Note: the PDK is modified. The flow below ran on ASAP7 with modified .lib files, in which the cells' delays, pin capacitances and power were randomly rescaled. The results are therefore not those of the original ASAP7. The other PDK files (.lef, .gds, wire RC) are unchanged.

===== config.mk =====
export PLATFORM = asap7
export DESIGN_NAME = daq_sensor_tx
export DESIGN_NICKNAME = d
export VERILOG_FILES = /design/src/rtl/daq_pkg.sv /design/src/rtl/daq_sensor_tx_pattern.sv /design/src/rtl/daq_sensor_tx.sv
export SDC_FILE = /design/constraint.sdc
export NUM_CORES = 1
export LEC_CHECK = 0
export BUFFER_PORTS_ARGS = -buffer_cell BUFx2_ASAP7_75t_R
export CORE_MARGIN = 2
export CORE_UTILIZATION = 56
export CORNER = WC
export DETAILED_ROUTE_END_ITERATION = 16
export GPL_TIMING_DRIVEN = 1
export PLACE_DENSITY_LB_ADDON = 0.08
export SYNTH_ARGS = -nofsm -noshare
export SYNTH_HDL_FRONTEND = slang
export SYNTH_SLANG_ARGS = --single-unit
export WC_NLDM_LIB_FILES = /design/modified/asap7sc7p5t_AO_RVT_SS_nldm_211120.lib /design/modified/asap7sc7p5t_INVBUF_RVT_SS_nldm_220122.lib /design/modified/asap7sc7p5t_OA_RVT_SS_nldm_211120.lib /design/modified/asap7sc7p5t_SIMPLE_RVT_SS_nldm_211120.lib /design/modified/asap7sc7p5t_SEQ_RVT_SS_nldm_220123.lib

===== constraint.sdc =====
# times in ps, capacitances in fF
create_clock -name daq_clk -period 1740 [get_ports daq_clk]
set_input_delay 0 -clock daq_clk [delete_from_list [all_inputs] [get_ports daq_clk]]
set_output_delay 0 -clock daq_clk [all_outputs]
set_load 0.5 [all_outputs]

===== src/rtl/daq_pkg.sv =====
// Shared definitions for the DAQ sensor transmitter and its matching receiver.
// Holds the one-hot phase codes seen on the state port and the pixel LFSR
// seed, tap mask and step function.
package daq_pkg;

  typedef logic [7:0] pixel_t;

  // One-hot phase codes driven on the state port (all other phases read 000)
  localparam logic [2:0] ST_NONE  = 3'b000;
  localparam logic [2:0] ST_FOT   = 3'b001;
  localparam logic [2:0] ST_WR_EN = 3'b010;
  localparam logic [2:0] ST_ROT   = 3'b100;

  // Fibonacci LFSR x^8+x^6+x^5+x^4+1: feedback from bits 7,5,4,3
  localparam pixel_t LFSR_SEED = 8'hA5;
  localparam pixel_t LFSR_TAPS = 8'hB8;

  function automatic pixel_t lfsr_next(input pixel_t s);
    return {s[6:0], ^(s & LFSR_TAPS)};
  endfunction

endpackage


===== src/rtl/daq_sensor_tx_pattern.sv =====
// Pixel pattern generator for daq_sensor_tx. Inputs are the next-cycle
// strobes and counters from the top FSM; the pixel is registered here so it
// lines up with the other registered outputs.
// Build option: define DAQ_SENSOR_TX_LFSR_EN for an LFSR pattern, otherwise a
// (frame_cnt + row + col) ramp is produced.
module daq_sensor_tx_pattern
  import daq_pkg::*;
#(
  parameter int ROW_W = 1,
  parameter int COL_W = 1
) (
  input  logic             daq_clk,
  input  logic             sys_rst_n,
  input  logic             frame_start,
  input  logic             line_vld,
  input  logic [ROW_W-1:0] row,
  input  logic [COL_W-1:0] col,
  input  logic [7:0]       frame_cnt,
  output logic [7:0]       pixel
);

  pixel_t pixel_q, pixel_d;

`ifdef DAQ_SENSOR_TX_LFSR_EN
  pixel_t lfsr_q, lfsr_d;
  logic   unused_pattern_in;

  assign unused_pattern_in = ^{row, col, frame_cnt};

  // LFSR reseeds on FOT entry and steps once per emitted pixel; the current
  // value is the pixel, so the first pixel of a frame is the seed
  always_comb begin
    lfsr_d  = lfsr_q;
    pixel_d = '0;
    if (frame_start) begin
      lfsr_d = LFSR_SEED;
    end else if (line_vld) begin
      lfsr_d  = lfsr_next(lfsr_q);
      pixel_d = lfsr_q;
    end
  end

  // LFSR state register
  always_ff @(posedge daq_clk or negedge sys_rst_n) begin
    if (!sys_rst_n) lfsr_q <= LFSR_SEED;
    else            lfsr_q <= lfsr_d;
  end
`else
  logic unused_pattern_in;

  assign unused_pattern_in = frame_start;

  // Ramp pattern, 8-bit arithmetic gives the mod-256 wrap
  always_comb begin
    pixel_d = '0;
    if (line_vld) pixel_d = frame_cnt + 8'(row) + 8'(col);
  end
`endif

  // Registered pixel output, zero outside active lines
  always_ff @(posedge daq_clk or negedge sys_rst_n) begin
    if (!sys_rst_n) pixel_q <= '0;
    else            pixel_q <= pixel_d;
  end

  assign pixel = pixel_q;

endmodule


===== src/rtl/daq_sensor_tx.sv =====
// Image-sensor style transmitter: FOT, H_ACTIVE-pixel lines separated by ROT
// gaps, then VBLK, repeating while enable is high. All outputs are registered
// from the next-state decode. frame_done marks the last pixel of a frame.
// Build option: DAQ_SENSOR_TX_LFSR_EN selects the LFSR pixel pattern.
module daq_sensor_tx
  import daq_pkg::*;
#(
  parameter int H_ACTIVE = 640,
  parameter int V_ACTIVE = 480,
  parameter int FOT_CYC  = 16,
  parameter int ROT_CYC  = 8,
  parameter int VBLK_CYC = 32
) (
  input  logic       daq_clk,
  input  logic       sys_rst_n,
  input  logic       enable,
  output logic [7:0] data_out,
  output logic       frame_vaild,
  output logic       line_vaild,
  output logic [2:0] state,
  output logic       frame_done,
  output logic       busy
);

  localparam int COL_W = (H_ACTIVE > 1) ? $clog2(H_ACTIVE) : 1;
  localparam int ROW_W = (V_ACTIVE > 1) ? $clog2(V_ACTIVE) : 1;

  localparam logic [COL_W-1:0] COL_LAST  = COL_W'(H_ACTIVE - 1);
  localparam logic [ROW_W-1:0] ROW_LAST  = ROW_W'(V_ACTIVE - 1);
  localparam logic [15:0]      FOT_LAST  = 16'(FOT_CYC - 1);
  localparam logic [15:0]      ROT_LAST  = 16'(ROT_CYC - 1);
  localparam logic [15:0]      VBLK_LAST = 16'(VBLK_CYC - 1);

  localparam logic [2:0] S_IDLE = 3'd0;
  localparam logic [2:0] S_FOT  = 3'd1;
  localparam logic [2:0] S_WR   = 3'd2;
  localparam logic [2:0] S_ROT  = 3'd3;
  localparam logic [2:0] S_VBLK = 3'd4;

  logic [2:0]       fsm_q, fsm_d;
  logic [15:0]      ovh_q, ovh_d;
  logic [COL_W-1:0] col_q, col_d;
  logic [ROW_W-1:0] row_q, row_d;
  logic [7:0]       frame_cnt_q, frame_cnt_d;
  logic             frame_start;

  logic       frame_vaild_q, frame_vaild_d;
  logic       line_vaild_q, line_vaild_d;
  logic [2:0] state_q, state_d;
  logic       frame_done_q, frame_done_d;
  logic       busy_q, busy_d;

  // Phase sequencing and counter updates
  always_comb begin
    fsm_d       = fsm_q;
    ovh_d       = ovh_q;
    col_d       = col_q;
    row_d       = row_q;
    frame_cnt_d = frame_cnt_q;
    frame_start = 1'b0;
    case (fsm_q)
      S_IDLE: begin
        if (enable) begin
          fsm_d       = S_FOT;
          ovh_d       = '0;
          frame_start = 1'b1;
        end
      end
      S_FOT: begin
        if (ovh_q == FOT_LAST) begin
          fsm_d = S_WR;
          ovh_d = '0;
          row_d = '0;
          col_d = '0;
        end else begin
          ovh_d = ovh_q + 16'd1;
        end
      end
      S_WR: begin
        if (col_q == COL_LAST) begin
          ovh_d = '0;
          if (row_q == ROW_LAST) begin
            fsm_d       = S_VBLK;
            frame_cnt_d = frame_cnt_q + 8'd1;
          end else begin
            fsm_d = S_ROT;
          end
        end else begin
          col_d = col_q + COL_W'(1);
        end
      end
      S_ROT: begin
        if (ovh_q == ROT_LAST) begin
          fsm_d = S_WR;
          ovh_d = '0;
          col_d = '0;
          row_d = row_q + ROW_W'(1);
        end else begin
          ovh_d = ovh_q + 16'd1;
        end
      end
      S_VBLK: begin
        if (ovh_q == VBLK_LAST) begin
          ovh_d = '0;
          // enable is only consulted here, so a frame in flight always completes
          if (enable) begin
            fsm_d       = S_FOT;
            frame_start = 1'b1;
          end else begin
            fsm_d = S_IDLE;
          end
        end else begin
          ovh_d = ovh_q + 16'd1;
        end
      end
      default: fsm_d = S_IDLE;
    endcase
  end

  // Output decode from the next phase so the registered outputs track fsm_q
  always_comb begin
    frame_vaild_d = (fsm_d == S_FOT) || (fsm_d == S_WR) || (fsm_d == S_ROT);
    line_vaild_d  = (fsm_d == S_WR);
    busy_d        = (fsm_d != S_IDLE);
    frame_done_d  = (fsm_d == S_WR) && (col_d == COL_LAST) && (row_d == ROW_LAST);
    case (fsm_d)
      S_FOT:   state_d = ST_FOT;
      S_WR:    state_d = ST_WR_EN;
      S_ROT:   state_d = ST_ROT;
      default: state_d = ST_NONE;
    endcase
  end

  // Control, counter and output registers
  always_ff @(posedge daq_clk or negedge sys_rst_n) begin
    if (!sys_rst_n) begin
      fsm_q         <= S_IDLE;
      ovh_q         <= '0;
      col_q         <= '0;
      row_q         <= '0;
      frame_cnt_q   <= '0;
      frame_vaild_q <= 1'b0;
      line_vaild_q  <= 1'b0;
      state_q       <= ST_NONE;
      frame_done_q  <= 1'b0;
      busy_q        <= 1'b0;
    end else begin
      fsm_q         <= fsm_d;
      ovh_q         <= ovh_d;
      col_q         <= col_d;
      row_q         <= row_d;
      frame_cnt_q   <= frame_cnt_d;
      frame_vaild_q <= frame_vaild_d;
      line_vaild_q  <= line_vaild_d;
      state_q       <= state_d;
      frame_done_q  <= frame_done_d;
      busy_q        <= busy_d;
    end
  end

  daq_sensor_tx_pattern #(
    .ROW_W (ROW_W),
    .COL_W (COL_W)
  ) u_pattern (
    .daq_clk     (daq_clk),
    .sys_rst_n   (sys_rst_n),
    .frame_start (frame_start),
    .line_vld    (line_vaild_d),
    .row         (row_d),
    .col         (col_d),
    .frame_cnt   (frame_cnt_d),
    .pixel       (data_out)
  );

  assign frame_vaild = frame_vaild_q;
  assign line_vaild  = line_vaild_q;
  assign state       = state_q;
  assign frame_done  = frame_done_q;
  assign busy        = busy_q;

endmodule


===== asap7_excerpts/config.mk =====
# From asap7/config.mk (excerpt)
# A value set with ?= is a default, which the design's own settings replace.
export DONT_USE_CELLS          = *x1p*_ASAP7* *xp*_ASAP7*
export DONT_USE_CELLS          += SDF* ICG*
export IO_PLACER_H             ?= M4
export IO_PLACER_V             ?= M5
export PLACE_DENSITY ?= 0.60
export MIN_ROUTING_LAYER       ?= M2
export MIN_CLK_ROUTING_LAYER   ?= M4
export MAX_ROUTING_LAYER       ?= M7

===== asap7_excerpts/tech.lef =====
# From asap7/lef/asap7_tech_1x_201209.lef (excerpt)
LAYER M2
  TYPE ROUTING ;
  DIRECTION HORIZONTAL ;
  WIDTH 0.018 ;
  PITCH 0.045 0.036 ;
END M2
LAYER M3
  TYPE ROUTING ;
  DIRECTION VERTICAL ;
  PITCH 0.036 ;
  WIDTH 0.018 ;
END M3
LAYER M4
  TYPE ROUTING ;
  DIRECTION HORIZONTAL ;
  PITCH 0.048 ;
  WIDTH 0.024 ;
END M4
LAYER M5
  TYPE ROUTING ;
  DIRECTION VERTICAL ;
  PITCH 0.048 ;
  WIDTH 0.024 ;
END M5
LAYER M6
  TYPE ROUTING ;
  DIRECTION HORIZONTAL ;
  PITCH 0.064 ;
  WIDTH 0.032 ;
END M6
LAYER M7
  TYPE ROUTING ;
  DIRECTION VERTICAL ;
  PITCH 0.064 ;
  WIDTH 0.032 ;
  TYPE ROUTING ;
  DIRECTION VERTICAL ;
END M7
# From asap7/lef/asap7sc7p5t_28_R_1x_220121a.lef (excerpt)
SITE asap7sc7p5t
  CLASS CORE ;
  SIZE 0.054 BY 0.270 ;
END asap7sc7p5t

===== asap7_excerpts/setRC.tcl =====
# From asap7/setRC.tcl (excerpt)
# kohm/um and fF/um, for estimates until the routed wires are extracted.
set_layer_rc -layer M2 -resistance 4.62311E-02 -capacitance 1.84542E-01
set_layer_rc -layer M3 -resistance 3.63251E-02 -capacitance 1.53955E-01
set_layer_rc -layer M4 -resistance 2.03083E-02 -capacitance 1.89434E-01
set_layer_rc -layer M5 -resistance 1.93005E-02 -capacitance 1.71593E-01
set_layer_rc -layer M6 -resistance 1.18619E-02 -capacitance 1.76146E-01
set_layer_rc -layer M7 -resistance 1.25311E-02 -capacitance 1.47030E-01
set_wire_rc -signal -resistance 3.23151E-02 -capacitance 1.73323E-01
set_wire_rc -clock -resistance 5.13971E-02 -capacitance 1.44549E-01

===== asap7_excerpts/modified/cells.lib =====
/* modified .lib (not the original values) */
/* Excerpt of the modified library that the flow read. It holds, for a selection of cell families,
   the type with the most total area after synthesis (run 1). Some cells of the worst setup path
   after layout (run 1) are included. Delay tables are given for some arcs of that path, cut to the
   rows and columns near its slews and loads. Where several tables fit an arc's edges, the slowest
   sets its delay; tables that set no delay on this path are left out. Further tables are examples,
   with their first few index points only. Units and nominal conditions, the same in each file, are
   given once. Everything else is left out. */
/* /design/modified/asap7sc7p5t_AO_RVT_SS_nldm_211120.lib (modified) */
library (asap7sc7p5t_AO_RVT_SS_nldm_211120) {
  delay_model : table_lookup;
  capacitive_load_unit (1,ff);
  leakage_power_unit : "1pW";
  time_unit : "1ps";
  voltage_unit : "1V";
  nom_voltage : 0.63;
  lu_table_template (delay_template_7x7_x1) {
    variable_1 : input_net_transition;
    variable_2 : total_output_net_capacitance;
  }
  cell (AO21x1_ASAP7_75t_R) {
    area : 0.08748;
    leakage_power () {
      value : 2505.04;
    }
    pin (Y) {
      direction : output;
      function : "(A1 * A2) + (B)";
      max_capacitance : 46.08;
    }
    pin (A1) {
      direction : input;
      capacitance : 0.586537;
    }
    pin (A2) {
      direction : input;
      capacitance : 0.602207;
    }
    pin (B) {
      direction : input;
      capacitance : 0.603221;
    }
  }
  cell (AO221x1_ASAP7_75t_R) {
    area : 0.1458;
    pin (Y) {
      direction : output;
      function : "(A1 * A2) + (B1 * B2) + (C)";
      max_capacitance : 46.08;
      timing () {
        related_pin : "B1";
        timing_sense : positive_unate;
        timing_type : combinational;
        when : "(A1 * !A2 * B2 * !C)";
        cell_fall (delay_template_7x7_x1) {
          index_1 ("20, 40");
          index_2 ("0.72, 1.44, 2.88");
          values ( \
            "63.0903, 70.849, 83.5696", \
            "70.7078, 78.463, 91.3098" \
          );
        }
      }
    }
    pin (A1) {
      direction : input;
      capacitance : 0.498357;
    }
    pin (A2) {
      direction : input;
      capacitance : 0.461322;
    }
    pin (B1) {
      direction : input;
      capacitance : 0.551368;
    }
    pin (B2) {
      direction : input;
      capacitance : 0.51421;
    }
    pin (C) {
      direction : input;
      capacitance : 0.5106;
    }
  }
}
/* /design/modified/asap7sc7p5t_INVBUF_RVT_SS_nldm_220122.lib (modified) */
library (asap7sc7p5t_INVBUF_RVT_SS_nldm_211120) {
  lu_table_template (delay_template_7x7_x1) {
    variable_1 : input_net_transition;
    variable_2 : total_output_net_capacitance;
  }
  power_lut_template (power_template_7x7_x1) {
    variable_1 : input_transition_time;
    variable_2 : total_output_net_capacitance;
  }
  cell (BUFx2_ASAP7_75t_R) {
    area : 0.0729;
    leakage_power () {
      value : 3187.17;
    }
    pin (Y) {
      direction : output;
      function : "A";
      max_capacitance : 92.16;
      timing () {
        related_pin : "A";
        timing_sense : positive_unate;
        timing_type : combinational;
        cell_rise (delay_template_7x7_x1) {
          index_1 ("5, 10, 20");
          index_2 ("1.44, 2.88");
          values ( \
            "32.4614, 39.5074", \
            "34.9846, 42.062", \
            "39.763, 46.7766" \
          );
        }
      }
    }
    pin (A) {
      direction : input;
      capacitance : 0.55715;
    }
  }
  cell (INVx1_ASAP7_75t_R) {
    area : 0.04374;
    leakage_power () {
      value : 1329.46;
    }
    pin (Y) {
      direction : output;
      function : "!A";
      max_capacitance : 46.08;
      timing () {
        related_pin : "A";
        timing_sense : negative_unate;
        timing_type : combinational;
        cell_fall (delay_template_7x7_x1) {
          index_1 ("40, 80, 160, 320");
          index_2 ("0.72, 1.44, 2.88");
          values ( \
            "34.4888, 45.1843, 61.2945", \
            "46.5112, 61.9294, 84.5334", \
            "62.9399, 84.23, 115.377", \
            "84.2446, 114.24, 158.003" \
          );
        }
      }
      internal_power () {
        related_pin : "A";
        rise_power (power_template_7x7_x1) {
          index_1 ("5, 10, 20");
          index_2 ("0.72, 1.44");
          values ( \
            "0.0987548, 0.100279", \
            "0.0959317, 0.0981047", \
            "0.092697, 0.0941994" \
          );
        }
      }
    }
    pin (A) {
      direction : input;
      capacitance : 0.688732;
    }
  }
}
/* /design/modified/asap7sc7p5t_OA_RVT_SS_nldm_211120.lib (modified) */
library (asap7sc7p5t_OA_RVT_SS_nldm_211120) {
  lu_table_template (delay_template_7x7_x1) {
    variable_1 : input_net_transition;
    variable_2 : total_output_net_capacitance;
  }
  cell (OAI21x1_ASAP7_75t_R) {
    area : 0.11664;
    leakage_power () {
      value : 2329.24;
    }
    pin (Y) {
      direction : output;
      function : "(!A1 * !A2) + (!B)";
      max_capacitance : 46.08;
      timing () {
        related_pin : "A1";
        timing_sense : negative_unate;
        timing_type : combinational;
        cell_rise (delay_template_7x7_x1) {
          index_1 ("5, 10, 20");
          index_2 ("0.72, 1.44");
          values ( \
            "22.9704, 30.0782", \
            "25.1148, 32.1889", \
            "29.7136, 36.8054" \
          );
        }
      }
    }
    pin (A1) {
      direction : input;
      capacitance : 1.14135;
    }
    pin (A2) {
      direction : input;
      capacitance : 0.970547;
    }
    pin (B) {
      direction : input;
      capacitance : 1.29599;
    }
  }
}
/* /design/modified/asap7sc7p5t_SIMPLE_RVT_SS_nldm_211120.lib (modified) */
library (asap7sc7p5t_SIMPLE_RVT_SS_nldm_211120) {
  lu_table_template (delay_template_7x7_x1) {
    variable_1 : input_net_transition;
    variable_2 : total_output_net_capacitance;
  }
  power_lut_template (power_template_7x7_x1) {
    variable_1 : input_transition_time;
    variable_2 : total_output_net_capacitance;
  }
  cell (AND2x2_ASAP7_75t_R) {
    area : 0.08748;
    pin (Y) {
      direction : output;
      function : "(A * B)";
      max_capacitance : 92.16;
      timing () {
        related_pin : "B";
        timing_sense : positive_unate;
        timing_type : combinational;
        cell_rise (delay_template_7x7_x1) {
          index_1 ("10, 20, 40");
          index_2 ("1.44, 2.88");
          values ( \
            "32.0136, 38.1502", \
            "35.4914, 41.6112", \
            "42.2869, 48.3817" \
          );
        }
      }
    }
    pin (A) {
      direction : input;
      capacitance : 0.608595;
    }
    pin (B) {
      direction : input;
      capacitance : 0.666928;
    }
  }
  cell (AND3x1_ASAP7_75t_R) {
    area : 0.08748;
    leakage_power () {
      value : 2065.69;
    }
    pin (Y) {
      direction : output;
      function : "(A * B * C)";
      max_capacitance : 46.08;
      internal_power () {
        related_pin : "C";
        rise_power (power_template_7x7_x1) {
          index_1 ("5, 10, 20");
          index_2 ("0.72, 1.44");
          values ( \
            "0.0791556, 0.0820971", \
            "0.0772665, 0.0801426", \
            "0.0746351, 0.0773292" \
          );
        }
      }
    }
    pin (A) {
      direction : input;
      capacitance : 0.746188;
    }
    pin (B) {
      direction : input;
      capacitance : 0.695141;
    }
    pin (C) {
      direction : input;
      capacitance : 0.694066;
    }
  }
  cell (FAx1_ASAP7_75t_R) {
    area : 0.20412;
    leakage_power () {
      value : 6897.77;
    }
    pin (CON) {
      direction : output;
      function : "(!A * !B) + (!A * !CI) + (!B * !CI)";
      max_capacitance : 46.08;
    }
    pin (SN) {
      direction : output;
      function : "(A * B * !CI) + (A * !B * CI) + (!A * B * CI) + (!A * !B * !CI)";
      max_capacitance : 46.08;
      timing () {
        related_pin : "CON";
        timing_sense : negative_unate;
        timing_type : combinational_rise;
        when : "(!A * !B * CI)";
        cell_rise (delay_template_7x7_x1) {
          index_1 ("80, 160, 320");
          index_2 ("0.72, 1.44, 2.88");
          values ( \
            "60.7365, 78.2788, 106.188", \
            "78.4209, 102.325, 140.367", \
            "101.28, 133.165, 184.535" \
          );
        }
      }
    }
    pin (A) {
      direction : input;
      capacitance : 2.18585;
    }
    pin (B) {
      direction : input;
      capacitance : 2.3917;
    }
    pin (CI) {
      direction : input;
      capacitance : 1.81493;
    }
  }
  cell (NAND2x1_ASAP7_75t_R) {
    area : 0.08748;
    leakage_power () {
      value : 1856.22;
    }
    pin (Y) {
      direction : output;
      function : "(!A) + (!B)";
      max_capacitance : 46.08;
      timing () {
        related_pin : "A";
        timing_sense : negative_unate;
        timing_type : combinational;
        cell_rise (delay_template_7x7_x1) {
          index_1 ("5, 10, 20");
          index_2 ("0.72, 1.44");
          values ( \
            "19.927, 26.2456", \
            "22.1158, 28.4886", \
            "26.8253, 33.1595" \
          );
        }
      }
    }
    pin (A) {
      direction : input;
      capacitance : 1.22087;
    }
    pin (B) {
      direction : input;
      capacitance : 1.22027;
    }
  }
  cell (NOR2x1_ASAP7_75t_R) {
    area : 0.08748;
    leakage_power () {
      value : 1758.29;
    }
    pin (Y) {
      direction : output;
      function : "(!A * !B)";
      max_capacitance : 46.08;
      timing () {
        related_pin : "A";
        timing_sense : negative_unate;
        timing_type : combinational;
        cell_rise (delay_template_7x7_x1) {
          index_1 ("5, 10");
          index_2 ("0.72, 1.44");
          values ( \
            "27.0527, 36.0739", \
            "30.219, 39.3071" \
          );
        }
      }
    }
    pin (A) {
      direction : input;
      capacitance : 1.02482;
    }
    pin (B) {
      direction : input;
      capacitance : 1.04166;
    }
  }
  cell (OR3x1_ASAP7_75t_R) {
    area : 0.08748;
    leakage_power () {
      value : 1958.84;
    }
    pin (Y) {
      direction : output;
      function : "(A) + (B) + (C)";
      max_capacitance : 46.08;
    }
    pin (A) {
      direction : input;
      capacitance : 0.505245;
    }
    pin (B) {
      direction : input;
      capacitance : 0.470031;
    }
    pin (C) {
      direction : input;
      capacitance : 0.47051;
    }
  }
  cell (OR4x1_ASAP7_75t_R) {
    area : 0.10206;
    pin (Y) {
      direction : output;
      function : "(A) + (B) + (C) + (D)";
      max_capacitance : 46.08;
      timing () {
        related_pin : "C";
        timing_sense : positive_unate;
        timing_type : combinational;
        cell_fall (delay_template_7x7_x1) {
          index_1 ("80, 160, 320");
          index_2 ("2.88, 5.76, 11.52");
          values ( \
            "151.546, 181.505, 234.26", \
            "168.856, 199.801, 253.695", \
            "196.788, 228.726, 283.511" \
          );
        }
      }
    }
    pin (A) {
      direction : input;
      capacitance : 0.509669;
    }
    pin (B) {
      direction : input;
      capacitance : 0.46909;
    }
    pin (C) {
      direction : input;
      capacitance : 0.465385;
    }
    pin (D) {
      direction : input;
      capacitance : 0.48295;
    }
  }
  cell (TIEHIx1_ASAP7_75t_R) {
    area : 0.04374;
    leakage_power () {
      value : 1.8282;
    }
    pin (H) {
      direction : output;
      function : "1";
    }
  }
  cell (XOR2x2_ASAP7_75t_R) {
    area : 0.16038;
    leakage_power () {
      value : 8623.81;
    }
    pin (Y) {
      direction : output;
      function : "(A * !B) + (!A * B)";
      max_capacitance : 92.16;
      timing () {
        related_pin : "B";
        timing_sense : negative_unate;
        timing_type : combinational;
        when : "A";
        cell_rise (delay_template_7x7_x1) {
          index_1 ("40, 80, 160");
          index_2 ("1.44, 2.88");
          values ( \
            "73.1186, 80.3979", \
            "85.2024, 92.4633", \
            "102.293, 109.636" \
          );
        }
      }
    }
    pin (A) {
      direction : input;
      capacitance : 1.01671;
    }
    pin (B) {
      direction : input;
      capacitance : 1.08139;
    }
  }
}
/* /design/modified/asap7sc7p5t_SEQ_RVT_SS_nldm_220123.lib (modified) */
library (asap7sc7p5t_SEQ_RVT_SS_nldm_220123) {
  lu_table_template (delay_template_7x7) {
    variable_1 : input_net_transition;
    variable_2 : total_output_net_capacitance;
  }
  power_lut_template (passive_power_template_7x1) {
    variable_1 : input_transition_time;
  }
  cell (DFFASRHQNx1_ASAP7_75t_R) {
    area : 0.37908;
    leakage_power () {
      value : 6166.76;
    }
    pin (QN) {
      direction : output;
      function : "IQN";
      max_capacitance : 46.08;
      timing () {
        related_pin : "CLK";
        timing_sense : non_unate;
        timing_type : rising_edge;
        cell_fall (delay_template_7x7) {
          index_1 ("20, 40, 80");
          index_2 ("1.44, 2.88, 5.76");
          values ( \
            "144.749, 166.338, 197.567", \
            "155.244, 176.847, 208.055", \
            "172.043, 193.648, 224.887" \
          );
        }
      }
    }
    pin (CLK) {
      direction : input;
      capacitance : 0.564177;
      internal_power () {
        when : "(!D * !RESETN * !SETN * !QN)";
        rise_power (passive_power_template_7x1) {
          index_1 ("5, 10, 20");
          values ( \
            "0.212268, 0.210696, 0.208206" \
          );
        }
      }
    }
    pin (D) {
      direction : input;
      capacitance : 0.686154;
    }
    pin (RESETN) {
      direction : input;
      capacitance : 0.915233;
    }
    pin (SETN) {
      direction : input;
      capacitance : 1.33433;
    }
    ff (IQN,IQNN) {
      clear : "!SETN";
      clocked_on : "CLK";
      next_state : "!D";
      preset : "!RESETN";
    }
  }
}

The following results are with the modified .lib, not the original.
Use of the excerpt's cells after synthesis (run 1) --
Cells by type:
- DFFASRHQNx1 | number 60, total area 22.745 um2
- INVx1 | number 57, total area 2.493 um2
- AND3x1 | number 27, total area 2.362 um2
- OR3x1 | number 27, total area 2.362 um2
- XOR2x2 | number 14, total area 2.245 um2
- AND2x2 | number 19, total area 1.662 um2
- FAx1 | number 8, total area 1.633 um2
- OR4x1 | number 14, total area 1.429 um2
- NAND2x1 | number 16, total area 1.400 um2
- OAI21x1 | number 11, total area 1.283 um2
- NOR2x1 | number 13, total area 1.137 um2
- AO21x1 | number 12, total area 1.050 um2
- BUFx2 | number 14, total area 1.021 um2
- AO221x1 | number 4, total area 0.583 um2
- TIEHIx1 | number 1, total area 0.044 um2
- types not in the excerpt (19) | number 83, total area 9.987 um2
- total | number 380, total area 53.436 um2

Slew, load and delay along the final worst setup path (run 1) --
Extracted parasitics: loads include the wires, and delays are computed at the effective capacitance, not at the whole load.
Start of the path: path type register to register, clock arrival at the launching flip-flop 133.0 ps
Arc by arc:
- DFFASRHQNx1 | pins CLK to QN, edge in and out rise to fall, input wire delay 0.0 ps, slew at the input 68.8 ps, output load 3.56 fF, arc delay 196.2 ps
- OR3x1 | pins A to Y, edge in and out fall to fall, input wire delay 0.3 ps, slew at the input 103.1 ps, output load 4.15 fF, arc delay 149.6 ps
- OR4x1 | pins C to Y, edge in and out fall to fall, input wire delay 0.3 ps, slew at the input 99.7 ps, output load 5.36 fF, arc delay 181.5 ps
- OR5x1 | pins B to Y, edge in and out fall to fall, input wire delay 0.6 ps, slew at the input 129.9 ps, output load 4.40 fF, arc delay 200.9 ps
- XOR2x2 | pins B to Y, edge in and out fall to rise, input wire delay 1.1 ps, slew at the input 122.6 ps, output load 2.65 fF, arc delay 100.3 ps
- FAx1 | pins CI to CON, edge in and out rise to fall, input wire delay 0.2 ps, slew at the input 37.3 ps, output load 1.91 fF, arc delay 69.7 ps
- FAx1 | pins CON to SN, edge in and out fall to rise, input wire delay 0.0 ps, slew at the input 132.9 ps, output load 0.76 fF, arc delay 73.6 ps
- INVx1 | pins A to Y, edge in and out rise to fall, input wire delay 0.1 ps, slew at the input 113.5 ps, output load 2.68 fF, arc delay 93.6 ps
- FAx1 | pins CI to CON, edge in and out fall to rise, input wire delay 0.2 ps, slew at the input 103.5 ps, output load 1.96 fF, arc delay 122.1 ps
- INVx1 | pins A to Y, edge in and out rise to fall, input wire delay 0.1 ps, slew at the input 173.3 ps, output load 0.65 fF, arc delay 62.6 ps
- AO21x1 | pins B to Y, edge in and out fall to fall, input wire delay 0.0 ps, slew at the input 73.9 ps, output load 1.38 fF, arc delay 70.2 ps
- AO221x1 | pins B1 to Y, edge in and out fall to fall, input wire delay 0.2 ps, slew at the input 34.0 ps, output load 0.85 fF, arc delay 69.8 ps
- AND2x2 | pins A to Y, edge in and out fall to fall, input wire delay 0.1 ps, slew at the input 32.3 ps, output load 1.01 fF, arc delay 41.1 ps
- XNOR2x2 | pins B to Y, edge in and out fall to rise, input wire delay 0.1 ps, slew at the input 14.4 ps, output load 1.25 fF, arc delay 54.2 ps
- XNOR2x2 | pins B to Y, edge in and out rise to fall, input wire delay 0.1 ps, slew at the input 25.9 ps, output load 1.20 fF, arc delay 69.0 ps
- XNOR2x2 | pins A to Y, edge in and out fall to rise, input wire delay 0.1 ps, slew at the input 21.8 ps, output load 0.89 fF, arc delay 55.8 ps
- AND2x2 | pins B to Y, edge in and out rise to rise, input wire delay 0.1 ps, slew at the input 19.1 ps, output load 0.93 fF, arc delay 33.0 ps
At the end point: data arrival time 1779.8 ps, required time 1840.2 ps, path slack 60.4 ps

The following results are with the modified .lib, not the original.
==> run summary, run 1 <==
area grow syn2layout = 13.9%
clock latency on the worst-skew pair = 137 ps
Adder-Cell Fraction of Synth Area = 4.28%
drt pass-1 iters = 4
dpl hpwl = 744 um
Clock Skew = 15.6 ps
Final Hold Vio Count = 0
Slew headroom = 13.8%
largest family of logic cells by synthesized area = simple AND/OR/NAND/NOR gates
Starting Density = 58.5%
placed cells = 523
Hold WC Path Type = in2reg
first-pass GRT wire length = 1.62 mm
min setup slack post-route = 60.4 ps
CTS tree = done
Final Power = 83.9 uW
Compound-Gate Fraction of Synth Area = 11.1%
leakage power total = 1140 nW
Max-Cap Viols = 0
Final Non-Filler Cells = 544
CTS buffer count = 9
share of post-route cells with drive strength above 1 = 26.2%
fin area = 60.9 um^2
DIE HEIGHT = 13.8 um
fin crit share = 96.5%
Overflow after GRT = 0
cells after synthesis = 380
Synth Area per Inst = 0.141 um^2
core area = 91.3 um^2
Routed WL per cell = 1.82 um
crit path capture type = register
Synth warnings = 1
Critical Path Fanout Max = 6
Vias/cell = 6.95
vias in the first global route = 3393
Cell Pwr Density = 1380 nW/um^2
setup TNS = 0 ps
Cell Area, Synth = 53.4 um^2
fill cell count = 544
RSZ-0062 raised after global routing = no
# port buffers = 17
Core Util, Final = 66.6%
synthesis-stage register bit count = 60
largest net degree at the start of global routing = 38
Top Ports = 18
Total Wirelength = 991 um
Seq/Total Area, Yosys = 42.6%
Final Hold Slack = 13.3 ps
simple-gate share of the synthesized area = 27.3%
ANT cells = 0
Synth cell types = 34
Setup Fix Bufs, Post-CTS = 0
Slew Viols, Final = 0
post-synthesis xor/xnor area fraction = 7.80%
CTS sink count = 60
# H-tree levels = 3
Nets = 481
Core Rows = 35
Post-Place Setup Slack = 68.6 ps
DRC errors left = 0
most frequent cells in the layout = DFFASRHQNx1 (60), TIEHIx1 (60), INVx1 (57)
Max VDD drop = 795 uV
Vias = 3780
GPL Wtd Cong = 0.598
Worst Path Arrival = 1780 ps
required time of the critical path = 1840 ps
initial DRC count = 121
max frequency = 0.595 GHz
CTS Buffer Depth = 2
Setup Viol. Count Final = 0
outcome = completed
post-layout min period = 1680 ps
Post-Place Cell Area = 59.1 um^2
crit start category = register
ANT nets after route = 0
die area = 190 um^2
Slew @ Worst Pin = 276 ps
root buffer cell = BUFx2
Die W = 13.8 um
global-route usage over all layers = 6.42%
Worst-path clk slew = 73 ps
worst setup path category = reg2reg
-- cells by family (layout without fill, tap and decap cells) --
| kind of cell | count (synthesis) | in the layout |
|---|---|---|
| flip-flops | 60 | 60 |
| AND/OR/NAND/NOR | 155 | 155 |
| other | 1 | 60 |
| buffers and inverters | 73 | 108 |
| AO/OA/AOI/OAI | 52 | 52 |
| adder cells (fa/ha/maj) | 13 | 13 |
| XOR/XNOR | 26 | 26 |
-- cell type report --
type                       instances  area (um^2)  area share [%]
clock buffer                      13         1.09            1.80
multi-input combinational        246         27.0            44.3
timing repair buffer              36         2.76            4.53
tap                               70         2.04            3.35
inverter                          57         2.49            4.10
sequential                        60         22.7            37.4
clock inverter                     2        0.146           0.240
tie                               60         2.62            4.31
-- flip-flops by register name, indices dropped and copies added (netlist names) --
name             cells
fsm_q                3
line_vaild           1
busy                 1
col_q               10
row_q                9
frame_vaild          1
frame_done           1
ovh_q               16
state                2
u_pattern.pixel      8
frame_cnt_q          8
-- timing repair --
| action | 4_1_cts | 5_1_grt |
|---|---|---|
| setup endpoints to repair | 0 | 1 |
| hold buffers | 6 | 0 |
| endpoints found under the hold margin | 38 | 0 |
-- cell usage after synthesis --
library cell | number | share of area (%)
DFFASRHQNx1 | 60 | 43
INVx1 | 57 | 4.7
AND3x1 | 27 | 4.4
OR3x1 | 27 | 4.4
AND2x2 | 19 | 3.1
NAND2x1 | 16 | 2.6
AND4x1 | 15 | 2.9
BUFx2 | 14 | 1.9
OR4x1 | 14 | 2.7
XOR2x2 | 14 | 4.2
NOR2x1 | 13 | 2.1
AO21x1 | 12 | 2.0
XNOR2x2 | 12 | 3.6
OAI21x1 | 11 | 2.4
OR2x2 | 10 | 1.6
FAx1 | 8 | 3.1
OA21x2 | 7 | 1.3
AOI21x1 | 6 | 1.3
AND5x1 | 5 | 1.1
MAJx2 | 5 | 1.2
OR5x1 | 5 | 1.1
AO221x1 | 4 | 1.1
OA211x2 | 4 | 0.87
AO22x1 | 2 | 0.49
BUFx3 | 2 | 0.33
NAND3x1 | 2 | 0.60
NOR3x1 | 2 | 0.60
AO32x1 | 1 | 0.22
AO33x2 | 1 | 0.27
AOI211x1 | 1 | 0.33
AOI22x1 | 1 | 0.27
OA22x2 | 1 | 0.27
OAI22x1 | 1 | 0.27
TIEHIx1 | 1 | 0.082
-- critical path, cell delays in order, from the launching register on --
cell and delay, ps:
DFFASRHQNx1 196, OR3x1 150, OR4x1 182, OR5x1 201
XOR2x2 100, FAx1 143, INVx1 94, FAx1 122
INVx1 63, AO21x1 70, AO221x1 70, AND2x2 41
XNOR2x2 54, XNOR2x2 69, XNOR2x2 56, AND2x2 33
-- worst paths after layout --
path / from / to / slack (ps) / cells past startpoint
hold / removal: enable / fsm_q[0]$_DFF_PN0_ / 13 / 5
min in group asynchronous: sys_rst_n / u_pattern.pixel[4]$_DFF_PN0_ / 23 / 5
setup / recovery: row_q[1]$_DFF_PN0_ / u_pattern.pixel[7]$_DFF_PN0_ / 60 / 15
hold reg to reg: col_q[3]$_DFF_PN0_ / col_q[3]$_DFF_PN0_ / 146 / 1
setup reg to reg: row_q[1]$_DFF_PN0_ / u_pattern.pixel[7]$_DFF_PN0_ / 60 / 15
max in group asynchronous: sys_rst_n / ovh_q[12]$_DFFE_PN0P_ / 1626 / 5
-- report_power, final --
| part | total (mW) | switching (mW) | internal (mW) | leakage [nW] |
|---|---|---|---|---|
| combinational | 0.0357 | 0.0225 | 0.0122 | 930 |
| clock | 0.0195 | 0.0132 | 0.00628 | 30.3 |
| sequential | 0.0288 | 0.00309 | 0.0255 | 175 |
| total | 0.0839 | 0.0388 | 0.0440 | 1140 |
-- metal layers --
layer | share of wire [%] | track usage (%) | routed length, um
M2 | 39 | 15.7 | 388
M3 | 49 | 12.5 | 482
M4 | 10 | 1.74 | 103
M5 | 1.7 | 1.45 | 17
M6 | 0 | 0 | 0
M7 | 0 | 0 | 0
Note: power is estimated with default switching activity, not from simulation.
==> run 2, diff against run 1 <==
--- a/config.mk
+++ b/config.mk
@@ -7,8 +7,9 @@
 export LEC_CHECK = 0
 export BUFFER_PORTS_ARGS = -buffer_cell BUFx2_ASAP7_75t_R
 export CORE_MARGIN = 2
-export CORE_UTILIZATION = 56
+export CORE_UTILIZATION = 60
 export CORNER = WC
+export CTS_BUF_LIST = BUFx2_ASAP7_75t_R BUFx4_ASAP7_75t_R BUFx8_ASAP7_75t_R
 export DETAILED_ROUTE_END_ITERATION = 16
 export GPL_TIMING_DRIVEN = 1
 export PLACE_DENSITY_LB_ADDON = 0.08
==> constraint.sdc (replaced) <==
# times in ps, capacitances in fF
create_clock -name daq_clk -period 2090 [get_ports daq_clk]
set_input_delay 0 -clock daq_clk [delete_from_list [all_inputs] [get_ports daq_clk]]
set_output_delay 0 -clock daq_clk [all_outputs]
set_load 0.5 [all_outputs]
The following results are with the modified .lib, not the original.
==> run 2 against run 1 <==
Non-clock buffer count fell by 7. Fmax down 5.7%. Critical path depth is the same. Design area shrank 1.3%. Die area fell by 4.8%. Combinational power fell by 22%. Routed wire length down 0.20%. Global-route usage grew 0.36 points. Core utilization up 3.4 points. Clock power decreased by 23%. Sequential share of layout area rose by 0.48 points. Register-to-register slack improved by 250 ps. Critical path type unchanged. Critical endpoint unchanged.
==> run summary, run 2 (synthesis gave the netlist of run 1 again) <==
GPL Wtd Cong = 0.603
crit start category = register
setup TNS = 0 ps
ANT cells = 0
root buffer cell = BUFx2
Worst Path Arrival = 1881 ps
Cell Pwr Density = 1130 nW/um^2
Clk pwr share = 22.1%
Vias = 3773
Final Hold Slack = 13.5 ps
core area = 85.8 um^2
Slew @ Worst Pin = 287 ps
most frequent cells in the layout = DFFASRHQNx1 (60), TIEHIx1 (60), INVx1 (57)
dpl hpwl = 746 um
CTS buffer count = 9
CTS tree = done
first-pass GRT wire length = 1.61 mm
sw frac = 47.3%
RSZ-0062 raised after global routing = no
Largest regs = ovh_q: 16 flops, col_q: 10 flops, row_q: 9 flops
Max-Cap Viols = 0
WL M3 = 476 um
Overflow after GRT = 0
# H-tree levels = 3
ANT nets after route = 0
Worst-path clk slew = 77 ps
outcome = completed
Slew headroom = 10.2%
die area = 181 um^2
Final Power = 68.2 uW
area grow syn2layout = 12.4%
CTS sink count = 60
Max VDD drop = 566 uV
# port buffers = 17
Starting Density = 62.3%
Core Rows = 34
WL M2 = 371 um
crit path capture type = register
Setup Viol. Count Final = 0
max frequency = 0.561 GHz
leakage power total = 1110 nW
Int Power = 34.9 uW
max FFs per register = 16
Clock Skew = 15.3 ps
Sw Pwr = 32.2 uW
drt pass-1 iters = 4
DRC errors left = 0
Final Non-Filler Cells = 534
Nets = 474
Routed WL per cell = 1.85 um
global-route usage over all layers = 6.78%
Critical Path Fanout Max = 7
CTS Buffer Depth = 2
Biggest register = ovh_q
largest net degree at the start of global routing = 38
DIE HEIGHT = 13.4 um
min setup slack post-route = 309 ps
Comb power frac = 40.8%
WL M4 = 124 um
Die W = 13.4 um
Total Wirelength = 989 um
post-layout min period = 1781 ps
Post-Place Setup Slack = 325 ps
vias in the first global route = 3287
required time of the critical path = 2190 ps
Slew Viols, Final = 0
worst setup path category = reg2reg
Reg power frac = 37.1%
Final Hold Vio Count = 0
Hold WC Path Type = in2async
fin crit share = 85.2%
clock latency on the worst-skew pair = 140 ps
Vias/cell = 7.07
placed cells = 513
share of post-route cells with drive strength above 1 = 24.9%
initial DRC count = 123
Setup Fix Bufs, Post-CTS = 0
Top Ports = 18
## run 2: changes by cell type in the layout (fill, tap and decap cells not counted), sizes merged
cell / change
INV: +2
BUF: -10
## run 2: final cells by class
cell class / instances / area (um^2)
Multi-Input combinational cell: 246 / 27.0
Fill cell: 506 / 25.7
Sequential cell: 60 / 22.7
Tie cell: 60 / 2.62
Inverter: 57 / 2.49
Timing Repair Buffer: 29 / 2.25
Tap cell: 68 / 1.98
Clock buffer: 10 / 0.758
Clock inverter: 4 / 0.277
## run 2: power groups by stage
stage	logic [mW]	clock network, mW	registers (mW)
after floorplan	0.0248	0	0.0249
after global placement	0.0272	0	0.0257
after detailed placement	0.0275	0	0.0259
after CTS	0.0277	0.0151	0.0253
after global routing	0.0291	0.0161	0.0256
final	0.0278	0.0151	0.0253
## run 2: path summary, 6_finish.rpt
| kind | from | to | slack (ps) | depth (start not counted) |
|---|---|---|---|---|
| max in group asynchronous | sys_rst_n | ovh_q[8]$_DFFE_PN0P_ | 1989 | 5 |
| worst max-delay path | fsm_q[0]$_DFF_PN0_ | u_pattern.pixel[7]$_DFF_PN0_ | 309 | 15 |
| worst max register to register | fsm_q[0]$_DFF_PN0_ | u_pattern.pixel[7]$_DFF_PN0_ | 309 | 15 |
| worst min-delay path | sys_rst_n | line_vaild$_DFF_PN0_ | 14 | 6 |
| min in group daq_clk | enable | fsm_q[0]$_DFF_PN0_ | 44 | 6 |
| worst min register to register | col_q[3]$_DFF_PN0_ | col_q[3]$_DFF_PN0_ | 151 | 1 |
## run 2: timing repair
action,4_1_cts,5_1_grt
hold buffers,6,1
hold endpoints to repair,38,1
endpoints found under the setup margin,0,0
## run 2: critical path, cell delays in order, from the launching register on
cell and delay, ps:
DFFASRHQNx1 213, INVx1 120, OR3x1 118, OR5x1 190, OR4x1 143, OR4x1 138
NOR2x1 78, XOR2x2 72, FAx1 236, AO22x1 114, AO221x1 71, AND2x2 40
XNOR2x2 54, XNOR2x2 68, XNOR2x2 55, AND2x2 32
## run 2: metrics by stage
| stage | utilization (%) | instance area, um^2 |
|---|---|---|
| floorplan | - | 56.0 |
| global placement | 68.1 | 58.4 |
| detailed placement | 68.1 | 58.4 |
| CTS | 70.0 | 60.0 |
| global route | 70.1 | 60.1 |
| finish | 70.1 | 60.1 |
## run 2: metal layers
metal,global-route usage [%],part of all wire (%),up-vias
M3,12.9,48,267
M4,1.93,13,25
M6,0,0,0
M2,16.8,38,2098
M1,-,-,1383
M5,1.46,1.7,0
M7,0,0,-
==> run 3, diff against run 2 <==
--- a/config.mk
+++ b/config.mk
@@ -7,12 +7,12 @@
 export LEC_CHECK = 0
 export BUFFER_PORTS_ARGS = -buffer_cell BUFx2_ASAP7_75t_R
 export CORE_MARGIN = 2
-export CORE_UTILIZATION = 60
+export CORE_UTILIZATION = 45
 export CORNER = WC
 export CTS_BUF_LIST = BUFx2_ASAP7_75t_R BUFx4_ASAP7_75t_R BUFx8_ASAP7_75t_R
 export DETAILED_ROUTE_END_ITERATION = 16
 export GPL_TIMING_DRIVEN = 1
-export PLACE_DENSITY_LB_ADDON = 0.08
+export PLACE_DENSITY = 0.66
 export SYNTH_ARGS = -nofsm -noshare
 export SYNTH_HDL_FRONTEND = slang
 export SYNTH_SLANG_ARGS = --single-unit
The following results are with the modified .lib, not the original.
==> run 3 against run 2 <==
First-iteration DRC count down 12%. Critical endpoint unchanged. Worst setup slack got worse by 6.4 ps. Die area rose by 23%. Critical path type unchanged. Clock power increased by 23%. Largest power group unchanged. Design area is 1.1% higher. Routed wire length is 0.40% lower. Clock skew down 3.5 ps. Clock-buffer cell count fell by 1. Via count is 1.8% lower. Core utilization is 17 points lower.
==> run summary, run 3 (synthesis gave the netlist of run 1 again) <==
outcome = completed
CTS Hold Bufs = 6
initial DRC count = 108
global-route usage over all layers = 5.47%
worst setup path category = reg2reg
Post-Place Cell Area = 58.7 um^2
dpl hpwl = 761 um
# port buffers = 17
core area = 114 um^2
Cell Pwr Density = 1180 nW/um^2
Starting Density = 47.0%
Die W = 14.9 um
required time of the critical path = 2186 ps
area grow syn2layout = 13.7%
DIE HEIGHT = 14.9 um
Top Ports = 18
Total Wirelength = 985 um
Overflow after GRT = 0
ANT cells = 0
CTS Buffer Depth = 2
Setup Viol. Count Final = 0
Critical Path Fanout Max = 8
worst r2r path cells = 15
Clock Skew = 11.7 ps
Worst-path clk slew = 53 ps
max frequency = 0.559 GHz
R2R Path Start = fsm_q[2]$_DFF_PN0_
CTS buffer count = 9
Biggest register = ovh_q
RSZ-0062 raised after global routing = no
Hold WC Path Type = in2async
crit path capture type = register
Vias/cell = 6.80
area of the multi-input gates = 27.0 um^2
Vias = 3706
fin area = 60.8 um^2
root buffer cell = BUFx4
share of post-route cells with drive strength above 1 = 25.1%
Nets = 473
Routed WL per cell = 1.81 um
fin crit share = 85.5%
register-to-register setup slack = 302 ps
ANT nets after route = 0
Max-Cap Viols = 0
crit start category = register
# H-tree levels = 3
fill cell count = 618
Setup Fix Bufs, Post-CTS = 0
max FFs per register = 16
largest net degree at the start of global routing = 34
Worst Path Arrival = 1884 ps
Reg area = 22.7 um^2
CTS tree = done
DRC errors left = 0
Core Rows = 39
leakage power total = 1130 nW
Reg-to-Reg End = u_pattern.pixel[7]$_DFF_PN0_
Max VDD drop = 505 uV
Largest regs = ovh_q: 16 flops, col_q: 10 flops, row_q: 9 flops
Final Hold Slack = 10.5 ps
first-pass GRT wire length = 1.63 mm
GPL Wtd Cong = 0.597
most frequent cells in the layout = DFFASRHQNx1 (60), TIEHIx1 (60), INVx1 (57)
clock latency on the worst-skew pair = 132 ps
vias in the first global route = 3323
CTS sink count = 60
Slew Viols, Final = 0
Final Hold Vio Count = 0
Slew @ Worst Pin = 293 ps
drt pass-1 iters = 4
Slew headroom = 8.32%
setup TNS = 0 ps
post-layout min period = 1788 ps
die area = 222 um^2
run 3: changes by cell type in the layout (fill, tap and decap cells not counted):
cell	change
BUFx2	-11
BUFx4	+8
INVx4	+2
BUFx3	+1
INVx5	+1
run 3: final cells by class:
class | instances | area share, %
inverters | 57 | 4.10
multi-input cells | 246 | 44.4
flip-flops and latches | 60 | 37.4
well taps | 78 | 3.74
repair buffers | 28 | 3.60
clock buffers | 9 | 1.51
tie cells | 60 | 4.32
clock inverters | 7 | 0.912
run 3: through the flow:
step | util [%] | power, mW | instances | worst slack [ps]
6_report | 53.4 | 0.0716 | 545 | 302
5_1_grt | 53.4 | 0.0747 | 545 | 238
2_1_floorplan | - | 0.0497 | 439 | 404
3_5_place_dp | 51.7 | 0.0534 | 523 | 320
3_3_place_gp | 51.7 | 0.0531 | 523 | 357
4_1_cts | 53.4 | 0.0721 | 545 | 310
run 3: how the worst max path moves through the flow:
stage                            start                           end  depth (start not counted)
global route        fsm_q[2]$_DFF_PN0_  u_pattern.pixel[7]$_DFF_PN0_                         15
detailed placement  fsm_q[2]$_DFF_PN0_  u_pattern.pixel[7]$_DFF_PN0_                         15
floorplan           fsm_q[0]$_DFF_PN0_  u_pattern.pixel[7]$_DFF_PN0_                         16
CTS                 fsm_q[2]$_DFF_PN0_  u_pattern.pixel[7]$_DFF_PN0_                         15
finish              fsm_q[2]$_DFF_PN0_  u_pattern.pixel[7]$_DFF_PN0_                         15
global placement    fsm_q[2]$_DFF_PN0_  u_pattern.pixel[7]$_DFF_PN0_                         15
run 3: worst max-delay path, cell delays in order (launching register included):
cell and delay [ps]:
DFFASRHQNx1 214, INVx1 110, OR3x1 127, OR5x1 190, OR4x1 136, OR4x1 137
XOR2x2 89, FAx1 178, INVx1 123, OR2x2 114, MAJx2 80, AND2x2 43
XNOR2x2 54, XNOR2x2 69, XNOR2x2 56, AND2x2 32
run 3: layer usage:
metal | GRT usage [%] | up-vias | routed length (um)
M1 | - | 1384 | -
M2 | 12.5 | 2063 | 379
M3 | 11.1 | 218 | 509
M4 | 1.54 | 39 | 75
M5 | 1.41 | 2 | 19
M6 | 0 | 0 | 1
M7 | 0 | - | 0
run 3: where the power goes:
group	total [mW]	internal [mW]	leakage, nW	switching (mW)
clock network	0.0186	0.00611	41.1	0.0125
logic	0.0277	0.00968	911	0.0171
registers	0.0252	0.0212	175	0.00383
total	0.0716	0.0370	1130	0.0334
